--- src/rtl/fp_normalize_round_pkg.sv ---
// rtl/fp_normalize_round_pkg.sv - shared floating-point widths, types and constants
package fp_normalize_round_pkg;

  localparam int exp_width = 11;
  localparam int sig_width = 52;
  localparam int exp_bias  = 1023;

  typedef struct packed {
    logic                 sign;
    logic [exp_width-1:0] exp;
    logic [sig_width-1:0] frac;
  } floating_point_number_t;

  // Unnormalized sum from the significand adder: carry, hidden, fraction, G, R, S
  typedef struct packed {
    logic                 sign;
    logic [exp_width:0]   exp;
    logic [sig_width+4:0] mant;
  } raw_sum_t;

  localparam floating_point_number_t canonical_qnan =
    floating_point_number_t'({1'b0, {exp_width{1'b1}}, 1'b1, {(sig_width-1){1'b0}}});

endpackage

--- src/rtl/fp_lzc.sv ---
// rtl/fp_lzc.sv - combinational leading-zero counter
module fp_lzc #(
  parameter int W = 56
) (
  input  logic [W-1:0]           value,
  output logic [$clog2(W+1)-1:0] count
);

  localparam int CW = $clog2(W+1);

  // Scan upward so the highest set bit has the final say; all-zero yields W
  always_comb begin
    count = CW'(W);
    for (int i = 0; i < W; i++) begin
      if (value[i]) count = CW'(W - 1 - i);
    end
  end

endmodule

--- src/rtl/fp_normalize_round.sv ---
// rtl/fp_normalize_round.sv - two-stage post-add normalize and round-to-nearest-even
module fp_normalize_round
  import fp_normalize_round_pkg::*;
#(
  parameter int EXP_W = exp_width,
  parameter int SIG_W = sig_width
) (
  input  logic                   clk,
  input  logic                   rst,
  input  logic                   in_valid,
  output logic                   in_ready,
  input  logic                   in_sign,
  input  logic [EXP_W:0]         in_exp,
  input  logic [SIG_W+4:0]       in_mant,
  input  logic                   in_nan,
  input  logic                   in_inf,
  output logic                   out_valid,
  input  logic                   out_ready,
  output floating_point_number_t out_result,
  output logic                   out_inexact,
  output logic                   out_overflow
);

  localparam int MW = SIG_W + 4;          // hidden..sticky, carry excluded
  localparam int CW = $clog2(MW + 1);
  localparam int XW = EXP_W + 2;          // wide enough that exp+1 and rounding never wrap

  raw_sum_t raw;
  assign raw = {in_sign, in_exp, in_mant};

  logic [MW-1:0] low;
  logic [CW-1:0] lz;
  assign low = raw.mant[MW-1:0];

  fp_lzc #(.W(MW)) u_lzc (
    .value (low),
    .count (lz)
  );

  logic [XW-1:0] exp_ext, exp_m1, lz_ext, shamt, n_exp;
  logic [MW-1:0] n_mant;

  // Normalize: right-shift on carry-out, else left-shift limited so exponent stays >= 1
  always_comb begin
    exp_ext = {1'b0, raw.exp};
    exp_m1  = exp_ext - XW'(1);
    lz_ext  = XW'(lz);
    shamt   = (lz_ext < exp_m1) ? lz_ext : exp_m1;
    if (raw.mant[MW]) begin
      n_mant = {raw.mant[MW:2], raw.mant[1] | raw.mant[0]};
      n_exp  = exp_ext + XW'(1);
    end else begin
      n_mant = low << shamt;
      n_exp  = exp_ext - shamt;
    end
    // No hidden bit left means subnormal or zero, which encode exponent 0
    if (!n_mant[MW-1]) n_exp = '0;
  end

  logic s2_adv;
  logic s1_valid, s1_sign, s1_g, s1_rs, s1_nan, s1_inf;
  logic [XW-1:0]    s1_exp;
  logic [SIG_W-1:0] s1_frac;

  assign s2_adv   = !out_valid || out_ready;
  assign in_ready = !s1_valid || s2_adv;

  // Stage 1 register: loads whenever the slot is free or draining this cycle
  always_ff @(posedge clk or posedge rst) begin
    if (rst) begin
      s1_valid <= 1'b0;
      s1_sign  <= 1'b0;
      s1_exp   <= '0;
      s1_frac  <= '0;
      s1_g     <= 1'b0;
      s1_rs    <= 1'b0;
      s1_nan   <= 1'b0;
      s1_inf   <= 1'b0;
    end else if (in_ready) begin
      s1_valid <= in_valid;
      if (in_valid) begin
        s1_sign <= raw.sign;
        s1_exp  <= n_exp;
        s1_frac <= n_mant[MW-2:3];
        s1_g    <= n_mant[2];
        s1_rs   <= n_mant[1] | n_mant[0];
        s1_nan  <= in_nan;
        s1_inf  <= in_inf;
      end
    end
  end

  logic                   inc, r_ovf, r_inexact;
  logic [XW+SIG_W-1:0]    rounded;
  logic [XW-1:0]          r_exp;
  floating_point_number_t r_result;

  // Round: adding into {exp, frac} lets a fraction carry bump the exponent,
  // including the subnormal-to-smallest-normal case
  always_comb begin
    inc       = s1_g & (s1_rs | s1_frac[0]);
    rounded   = {s1_exp, s1_frac} + (XW+SIG_W)'(inc);
    r_exp     = rounded[XW+SIG_W-1:SIG_W];
    r_ovf     = 1'b0;
    r_inexact = s1_g | s1_rs;
    r_result  = {s1_sign, r_exp[EXP_W-1:0], rounded[SIG_W-1:0]};
    if (s1_nan) begin
      r_result  = canonical_qnan;
      r_inexact = 1'b0;
    end else if (s1_inf) begin
      r_result  = {s1_sign, {EXP_W{1'b1}}, {SIG_W{1'b0}}};
      r_inexact = 1'b0;
    end else if (r_exp >= {2'b00, {EXP_W{1'b1}}}) begin
      r_result  = {s1_sign, {EXP_W{1'b1}}, {SIG_W{1'b0}}};
      r_ovf     = 1'b1;
      r_inexact = 1'b1;
    end
  end

  // Stage 2 / output register: held while downstream stalls
  always_ff @(posedge clk or posedge rst) begin
    if (rst) begin
      out_valid    <= 1'b0;
      out_result   <= '0;
      out_inexact  <= 1'b0;
      out_overflow <= 1'b0;
    end else if (s2_adv) begin
      out_valid <= s1_valid;
      if (s1_valid) begin
        out_result   <= r_result;
        out_inexact  <= r_inexact;
        out_overflow <= r_ovf;
      end
    end
  end

endmodule

--- config.mk ---
export PLATFORM = asap7
export DESIGN_NAME = fp_normalize_round
export DESIGN_NICKNAME = d
export VERILOG_FILES = /design/src/rtl/fp_normalize_round_pkg.sv /design/src/rtl/fp_lzc.sv /design/src/rtl/fp_normalize_round.sv
export SDC_FILE = /design/constraint.sdc
export NUM_CORES = 1
export LEC_CHECK = 0
export BUFFER_PORTS_ARGS = -buffer_cell BUFx2_ASAP7_75t_R
export CORE_MARGIN = 1.5
export CORE_UTILIZATION = 35
export CORNER = WC
export DETAILED_ROUTE_END_ITERATION = 8
export HOLD_SLACK_MARGIN = 6.0
export PLACE_DENSITY_LB_ADDON = 0.25
export SLEW_MARGIN = 20
export SYNTH_ARGS = -nofsm -noshare
export SYNTH_HDL_FRONTEND = slang
export SYNTH_HIERARCHICAL = 1
export SYNTH_MINIMUM_KEEP_SIZE = 0
export SYNTH_SLANG_ARGS = --single-unit
--- constraint.sdc ---
# times in ps, capacitances in fF
create_clock -name clk -period 1838 [get_ports clk]
set_clock_uncertainty 5 [all_clocks]
set_input_delay 91.9 -clock clk [delete_from_list [all_inputs] [get_ports clk]]
set_output_delay 91.9 -clock clk [all_outputs]
set_load 2 [all_outputs]
==> results.json, run 1 <==
{
  "p_clk_share_pct": 33.7,
  "hpwl_um": 4810,
  "final_common_cell": "OR3x1",
  "postLayoutSetupSlackWorst_ps": 383,
  "totalWireLength_um": 6130,
  "worst_path_most_repeated_cell": "AO21x1",
  "p_sw_share_pct": 34.1,
  "ys_seq_elements": 138,
  "cts_resized": 0,
  "wl_per_cell_um": 2.99,
  "grt_pass1_vias": 14847,
  "synth_cell_types": 49,
  "crit_slowest_cell": "OAI21x1",
  "status": "complete, no violations",
  "power.leakage_nw": 2290,
  "route.vias.total": 17719,
  "clock-sinks": 138,
  "drt_iter0_drc": 700,
  "reg2reg_slack_ps": 636,
  "fp.dieW_um": 27.1,
  "root_buffer": "BUFx8",
  "worst_pin_slew_ps": 227,
  "max_stage_delay_ps": 134,
  "coreArea_um2": 572,
  "power.density_nw_per_um2": 1230,
  "worstPathRequired_ps": 1904,
  "cts_tree": "built",
  "clk_latency_ps": 116,
  "setup-tns-final_ps": 0,
  "fin_util_pct": 38.5,
  "grt_usage_pct": 9.60,
  "drc_errors": 0,
  "netlist_area_um2": 203,
  "die_h_um": 27.1,
  "power_frac_seq_pct": 29.4,
  "port_buffers": 143,
  "comb_power_share_pct": 36.9,
  "initial_core_util_pct": 35.5,
  "slew_viol_final": 0,
  "mostFrequentLayoutCells": "OR3x1, BUFx2, INVx1",
  "yosysTopAreaCell": "DFFASRHQNx1",
  "rsz0062_at_grt": "no",
  "dieArea_um2": 734,
  "drt-vias-per-instance": 8.65,
  "hold_viol": 0,
  "drive_above_1_share_pct": 32.7,
  "min_period_ps": 1455,
  "cp_max_fo": 18,
  "htreeDepth": 4,
  "grt.overflow.total": 0,
  "numCtsBuffers": 17,
  "crit_arrival_ps": 1521,
  "rows": 88,
  "syn_inst": 1721,
  "synth_area_leaders": "DFFASRHQNx1, OR3x1, OA21x2, AND3x1, BUFx2",
  "relSlewSlack_pct": 29.2,
  "internal-power_mw": 0.176,
  "gp_congestion": 0.620,
  "dp_slack_ps": 284,
  "p_switching_mw": 0.0922,
  "antenna_cells": 0,
  "dp.cells": 2006,
  "yosysWarnings": 33,
  "postCtsSetupRepairBufs": 0,
  "cap_violations": 0,
  "synthFlopType": "DFFASRHQNx1",
  "p_total_mw": 0.271,
  "nNetsFinal": 1938,
  "synth_area_per_cell_um2": 0.118,
  "yosys.area.top_type_share_pct": 25.7,
  "ys_async_sr_fraction_pct": 100,
  "grt_pass1_wl_um": 8900,
  "first_pass_iters": 4,
  "clkTransAtPathRegs_ps": 18,
  "area_growth_pct": 8.41,
  "min_path_type": "input port to flip-flop",
  "criticalPathCategory": "input port to flip-flop",
  "worstSetupEndpointType": "flip-flop",
  "fin_crit_sh_pct": 79.2,
  "fmax_ghz": 0.687,
  "cts.path.max_buffers": 2,
  "finalSetupViolCount": 0,
  "critPathLaunchType": "input port",
  "ant_nets": 0,
  "instances_no_fill": 2049,
  "synth-seq-area-share_pct": 25.7,
  "grt_start_max_net_pins": 64,
  "pin_count": 144,
  "peakVddDrop_mv": 0.778
}
[cell type report]
| cell class | count | area, um2 |
|---|---|---|
| fill | 2982 | 352 |
| multi-input combinational | 1224 | 128 |
| sequential | 138 | 52.3 |
| clock inverter | 8 | 0.685 |
| tap | 176 | 5.13 |
| timing repair buffer | 178 | 14.6 |
| clock buffer | 24 | 6.42 |
| tie | 138 | 6.04 |
| inverter | 163 | 7.17 |
[flip-flops by register name, summed over array words and instances, names as in the netlist]
register      count
s1_sign           1
s1_valid          1
s1_inf            1
s1_nan            1
out_valid         1
out_inexact       1
out_result       64
out_overflow      1
s1_g              1
s1_exp           13
s1_rs             1
s1_frac          52
[power by group through the flow]
stage               Combinational [mW]  Sequential [mW]  Clock, mW
CTS                             0.0982           0.0795     0.0922
global route                     0.104           0.0804     0.0947
global placement                0.0975           0.0803          0
detailed placement              0.0980           0.0805          0
finish                          0.0999           0.0795     0.0912
floorplan                       0.0851           0.0786          0
[metrics by stage]
stage	area, um2	hold WS [ps]
after floorplan	209	74.1
after global placement	211	76.9
after detailed placement	211	78.1
after CTS	218	6.77
after global routing	220	12.9
final	220	15.8
[Yosys cell counts (39+ instances only)]
| cell | number |
|---|---|
| OR3x1 | 203 |
| INVx1 | 163 |
| AND3x1 | 159 |
| BUFx2 | 148 |
| DFFASRHQNx1 | 138 |
| OA21x2 | 138 |
| AO21x1 | 94 |
| AO32x1 | 90 |
| NAND2x1 | 85 |
| OA211x2 | 75 |
| OR2x2 | 56 |
| BUFx3 | 40 |
| AND2x2 | 39 |
[critical path, delay by kind of cell]
| family | cells | cell delay [ps] |
|---|---|---|
| AO/OA/AOI/OAI | 12 | 520 |
| XOR/XNOR | 2 | 81 |
| adder cells (fa/ha/maj) | 4 | 204 |
| buffers and inverters | 6 | 219 |
| AND/OR/NAND/NOR | 7 | 395 |
[what timing repair did]
action	CTS	global route
setup endpoints to repair	0	0
hold buffers	1	4
hold endpoints to repair	1	23
[layer usage]
| layer | vias to the layer above | wire [um] | share of wire [%] | global-route usage [%] |
|---|---|---|---|---|
| M1 | 6408 | - | - | - |
| M2 | 9835 | 2580 | 42 | 25.1 |
| M3 | 1360 | 2650 | 43 | 16.9 |
| M4 | 116 | 708 | 12 | 2.72 |
| M5 | 0 | 198 | 3.2 | 2.41 |
| M6 | 0 | 0 | 0 | 0 |
| M7 | - | 0 | 0 | 0 |
[path summary, 6_finish.rpt]
kind	from	to	cells after the start
worst max-delay path	in_mant[4]	s1_exp[9]	31
worst min-delay path	out_ready	out_valid	3
worst max register to register	s1_frac[2]	out_result[4]	14
worst min register to register	out_result[63]	out_result[63]	1
max in group asynchronous	rst	out_result[3]	8
min in group asynchronous	rst	out_result[58]	3
[cell families (layout without fill, tap and decap cells)]
logic type               count (synthesis)  in the layout  share of synthesized area (%)
AO/OA/AOI/OAI                          535            535                           30.9
XOR/XNOR                                38             38                           3.01
adder cells (fa/ha/maj)                  5              5                          0.394
buffers and inverters                  358            373                           11.3
flip-flops                             138            138                           25.7
other                                    1            138                         0.0215
AND/OR/NAND/NOR                        646            646                           28.7
No activity file was read; power rests on OpenSTA's default activity.
==> run 2: changes to the inputs <==
- clock period: 1838 -> 1510 ps (I/O delays scaled with it)
==> results.json, run 2 (synthesis gave the netlist of run 1 again) <==
{
  "crit_arrival_ps": 1395,
  "relSlewSlack_pct": 26.5,
  "worst_pin_slew_ps": 235,
  "drive_above_1_share_pct": 32.9,
  "drc_errors": 0,
  "criticalPathCategory": "input port to flip-flop",
  "rows": 88,
  "pin_count": 144,
  "peakVddDrop_mv": 0.840,
  "slew_viol_final": 0,
  "clkTransAtPathRegs_ps": 18,
  "cts_resized": 0,
  "worst_path_most_repeated_cell": "AO21x1",
  "coreArea_um2": 572,
  "worst-r2r-cell-count": 14,
  "finalSetupViolCount": 0,
  "grt_pass1_vias": 15093,
  "first_pass_iters": 4,
  "fin_util_pct": 38.6,
  "htreeDepth": 4,
  "ant_nets": 0,
  "totalWireLength_um": 6060,
  "worstSetupEndpointType": "flip-flop",
  "antenna_cells": 0,
  "status": "complete, no violations",
  "setup-tns-final_ps": 0,
  "rsz0062_at_grt": "no",
  "critPathLaunchType": "input port",
  "dieArea_um2": 734,
  "cts_tree": "built",
  "mostFrequentLayoutCells": "OR3x1, BUFx2, INVx1",
  "final_common_cell": "OR3x1",
  "port_buffers": 143,
  "fin_crit_sh_pct": 88.1,
  "root_buffer": "BUFx8",
  "grt_pass1_wl_um": 8910,
  "power.density_nw_per_um2": 1500,
  "initial_core_util_pct": 35.5,
  "drt_iter0_drc": 562,
  "route.vias.total": 17802,
  "area_growth_pct": 8.56,
  "drt-vias-per-instance": 8.66,
  "worstPathRequired_ps": 1575,
  "cp_max_fo": 10,
  "max_stage_delay_ps": 76,
  "min_period_ps": 1330,
  "power.leakage_nw": 2300,
  "gp_congestion": 0.624,
  "min_path_type": "input port to asynchronous set/reset pin",
  "cts.path.max_buffers": 2,
  "nNetsFinal": 1944,
  "numCtsBuffers": 17,
  "hpwl_um": 4770,
  "postCtsSetupRepairBufs": 0,
  "cap_violations": 0,
  "grt_usage_pct": 9.57,
  "dp_slack_ps": 75.5,
  "hold_viol": 0,
  "dp.cells": 2013,
  "instances_no_fill": 2055,
  "fp.dieW_um": 27.1,
  "largest_reg_flops": 64,
  "cts_hold_buf": 6,
  "clock-sinks": 138,
  "postLayoutSetupSlackWorst_ps": 180,
  "grt_start_max_net_pins": 88,
  "grt.overflow.total": 0,
  "wl_per_cell_um": 2.95,
  "crit_slowest_cell": "AO21x1",
  "largest_registers": "out_result x64, s1_frac x52, s1_exp x13",
  "p_total_mw": 0.331,
  "die_h_um": 27.1,
  "regMostFlops": "out_result",
  "clk_latency_ps": 115,
  "fmax_ghz": 0.752
}
==> run 2: cell types whose count changed in the layout (fill, tap and decap cells not counted), moves of 2 or more <==
cell	delta
BUFx5	+2
BUFx2	+6
BUFx12f	-5
BUFx16f	+3
==> run 2: metal layers <==
layer / track usage [%] / vias to the layer above / wire length [um]
M2: 24.6 / 9870 / 2480
M1: - / 6419 / -
M3: 17.0 / 1376 / 2630
M6: 0 / 0 / 0
M5: 2.52 / 0 / 216
M7: 0 / - / 0
M4: 2.79 / 137 / 724
==> run 2: layout make-up <==
| class | instances | area [um2] |
|---|---|---|
| Clock buffer | 25 | 6.72 |
| Clock inverter | 7 | 0.612 |
| Fill cell | 2972 | 352 |
| Inverter | 163 | 7.17 |
| Multi-Input combinational cell | 1224 | 128 |
| Sequential cell | 138 | 52.3 |
| Tap cell | 176 | 5.13 |
| Tie cell | 138 | 6.04 |
| Timing Repair Buffer | 184 | 14.6 |
==> run 2: path summary, 6_finish.rpt <==
path | start | endpoint | slack (ps)
setup / recovery | in_mant[5] | s1_exp[9] | 180
setup reg to reg | s1_frac[2] | out_result[15] | 311
hold / removal | rst | out_result[61] | 7
max in group asynchronous | rst | out_result[14] | 1214
min in group clk | in_sign | s1_sign | 21
hold reg to reg | out_result[63] | out_result[63] | 77
==> run 2: power breakdown <==
group | total, mW | internal, mW | switching (mW)
Sequential | 0.0966 | 0.0832 | 0.0131
Combinational | 0.120 | 0.0587 | 0.0599
Clock | 0.114 | 0.0753 | 0.0382
==> run 2: critical path: cells and delay by family <==
family / cells / cell delay (ps)
AOI/OAI and AO/OA: 12 / 396
xor gates and xnor gates: 2 / 89
adders and majority gates: 4 / 205
buffers and inverters: 7 / 281
and+or+nand+nor: 7 / 345
==> run 2: stage by stage <==
stage	hold slack, ps	area [um2]
final	6.84	221
after global routing	11.2	221
after CTS	13.3	219
after detailed placement	78.6	212
after global placement	77.3	212
after floorplan	63.0	209
==> run 3: changes to the inputs <==
- PLACE_DENSITY_LB_ADDON: 0.25 -> 0.05
==> results.json, run 3 (synthesis gave the netlist of run 1 again) <==
{
  "wl_per_cell_um": 3.18,
  "cp_max_fo": 10,
  "mostFrequentLayoutCells": "OR3x1, BUFx2, INVx1",
  "initial_core_util_pct": 35.5,
  "hold_start": "in_nan",
  "largest_reg_flops": 64,
  "slew_viol_final": 0,
  "worstSetupEndpointType": "flip-flop",
  "min_path_type": "input port to flip-flop",
  "crit_family": "simple AND/OR/NAND/NOR gates",
  "fp.dieW_um": 27.1,
  "rows": 88,
  "rsz0062_at_grt": "no",
  "grt_start_max_net_pins": 76,
  "p_clk_share_pct": 34.4,
  "status": "complete, no violations",
  "clk_latency_ps": 114,
  "p_switching_mw": 0.113,
  "grt_pass1_vias": 15298,
  "drc_errors": 0,
  "totalWireLength_um": 6540,
  "ant_nets": 0,
  "pin_count": 144,
  "crit_arrival_ps": 1380,
  "postLayoutSetupSlackWorst_ps": 194,
  "setup-tns-final_ps": 0,
  "crit_slowest_cell": "AO21x1",
  "worstPathRequired_ps": 1574,
  "htreeDepth": 4,
  "power.density_nw_per_um2": 1510,
  "postCtsSetupRepairBufs": 0,
  "cts_resized": 0,
  "reg2reg_slack_ps": 331,
  "relSlewSlack_pct": 18.7,
  "min_period_ps": 1316,
  "drive_above_1_share_pct": 33.0,
  "n_fill_cell": 3078,
  "clkTransAtPathRegs_ps": 18,
  "p_sw_share_pct": 33.9,
  "largest_registers": "out_result x64, s1_frac x52, s1_exp x13",
  "comb_power_share_pct": 36.5,
  "coreArea_um2": 572,
  "dp_slack_ps": 84.1,
  "peakVddDrop_mv": 0.800,
  "grt.overflow.total": 0,
  "gp_congestion": 0.615,
  "cts.path.max_buffers": 2,
  "regMostFlops": "out_result",
  "cts_hold_buf": 6,
  "fmax_ghz": 0.760,
  "seqCellArea_um2": 52.3,
  "worst_pin_slew_ps": 260,
  "grt_usage_pct": 10.3,
  "worst_path_most_repeated_cell": "AO21x1",
  "reg2reg_from": "s1_frac[2]",
  "worst-r2r-cell-count": 12,
  "r2r_end": "out_result[10]",
  "drt_iter0_drc": 541,
  "holdPathEnd": "s1_nan",
  "dieArea_um2": 734,
  "final_common_cell": "OR3x1",
  "antenna_cells": 0,
  "drt-vias-per-instance": 8.69,
  "power.leakage_nw": 2310,
  "cts_tree": "built",
  "numCtsBuffers": 17,
  "clock-sinks": 138,
  "first_pass_iters": 5,
  "fin_crit_sh_pct": 87.2,
  "area_growth_pct": 8.50,
  "hpwl_um": 5070,
  "multi_input_area_um2": 128,
  "finalSetupViolCount": 0,
  "worst-path-buf-inv": 6,
  "criticalPathCategory": "input port to flip-flop",
  "critPathLaunchType": "input port",
  "root_buffer": "BUFx8",
  "max_stage_delay_ps": 75,
  "route.vias.total": 17887,
  "port_buffers": 143,
  "power_frac_seq_pct": 29.1,
  "hold_viol": 0,
  "cap_violations": 0,
  "internal-power_mw": 0.217,
  "nNetsFinal": 1947,
  "hold_depth": 3,
  "grt_pass1_wl_um": 9470,
  "die_h_um": 27.1
}
-- run 3: area by class of cell --
type                    count  share of cell area (%)
clock buffers              25                    3.06
repair buffers            187                    6.56
clock inverters             7                   0.271
inverters                 163                    3.25
tie cells                 138                    2.74
flip-flops and latches    138                    23.7
multi-input cells        1224                    58.1
well taps                 176                    2.33
-- run 3: worst max-delay path by stage --
| stage | slack (ps) | cells past startpoint | from | endpoint |
|---|---|---|---|---|
| detailed placement | 84 | 31 | in_mant[5] | s1_exp[9] |
| floorplan | 38 | 35 | in_mant[4] | s1_exp[9] |
| global route | 146 | 31 | in_mant[5] | s1_exp[9] |
| CTS | 193 | 31 | in_mant[5] | s1_exp[9] |
| global placement | 91 | 31 | in_mant[5] | s1_exp[9] |
| finish | 194 | 31 | in_mant[5] | s1_exp[9] |
-- run 3: power by group through the flow --
stage,clock network [mW],logic [mW],registers (mW)
3_5_place_dp,0,0.120,0.0980
4_1_cts,0.116,0.120,0.0968
5_1_grt,0.119,0.127,0.0980
2_1_floorplan,0,0.103,0.0956
6_report,0.114,0.121,0.0967
3_3_place_gp,0,0.120,0.0978
-- run 3: tightest hold or removal path, cell delays in order --
cell	delay, ps
BUFx2	23
BUFx2	27
OA21x2	35
-- run 3: through the flow --
step / instances / power (mW) / utilization, % / instance area [um2] / hold slack, ps
after floorplan: 1858 / 0.199 / - / 209 / 63.0
after global placement: 2014 / 0.218 / 37.0 / 212 / 77.0
after detailed placement: 2016 / 0.218 / 37.1 / 212 / 78.2
after CTS: 2054 / 0.333 / 38.4 / 220 / 15.3
after global routing: 2058 / 0.345 / 38.5 / 221 / 14.0
final: 2058 / 0.332 / 38.5 / 221 / 20.1
-- run 3: per-layer routing --
metal  GRT usage, %  routed length, um
M3             18.5               2860
M7           0.0534                  5
M5             2.45                210
M2             27.2               2870
M6                0                  2
M4             2.43                594
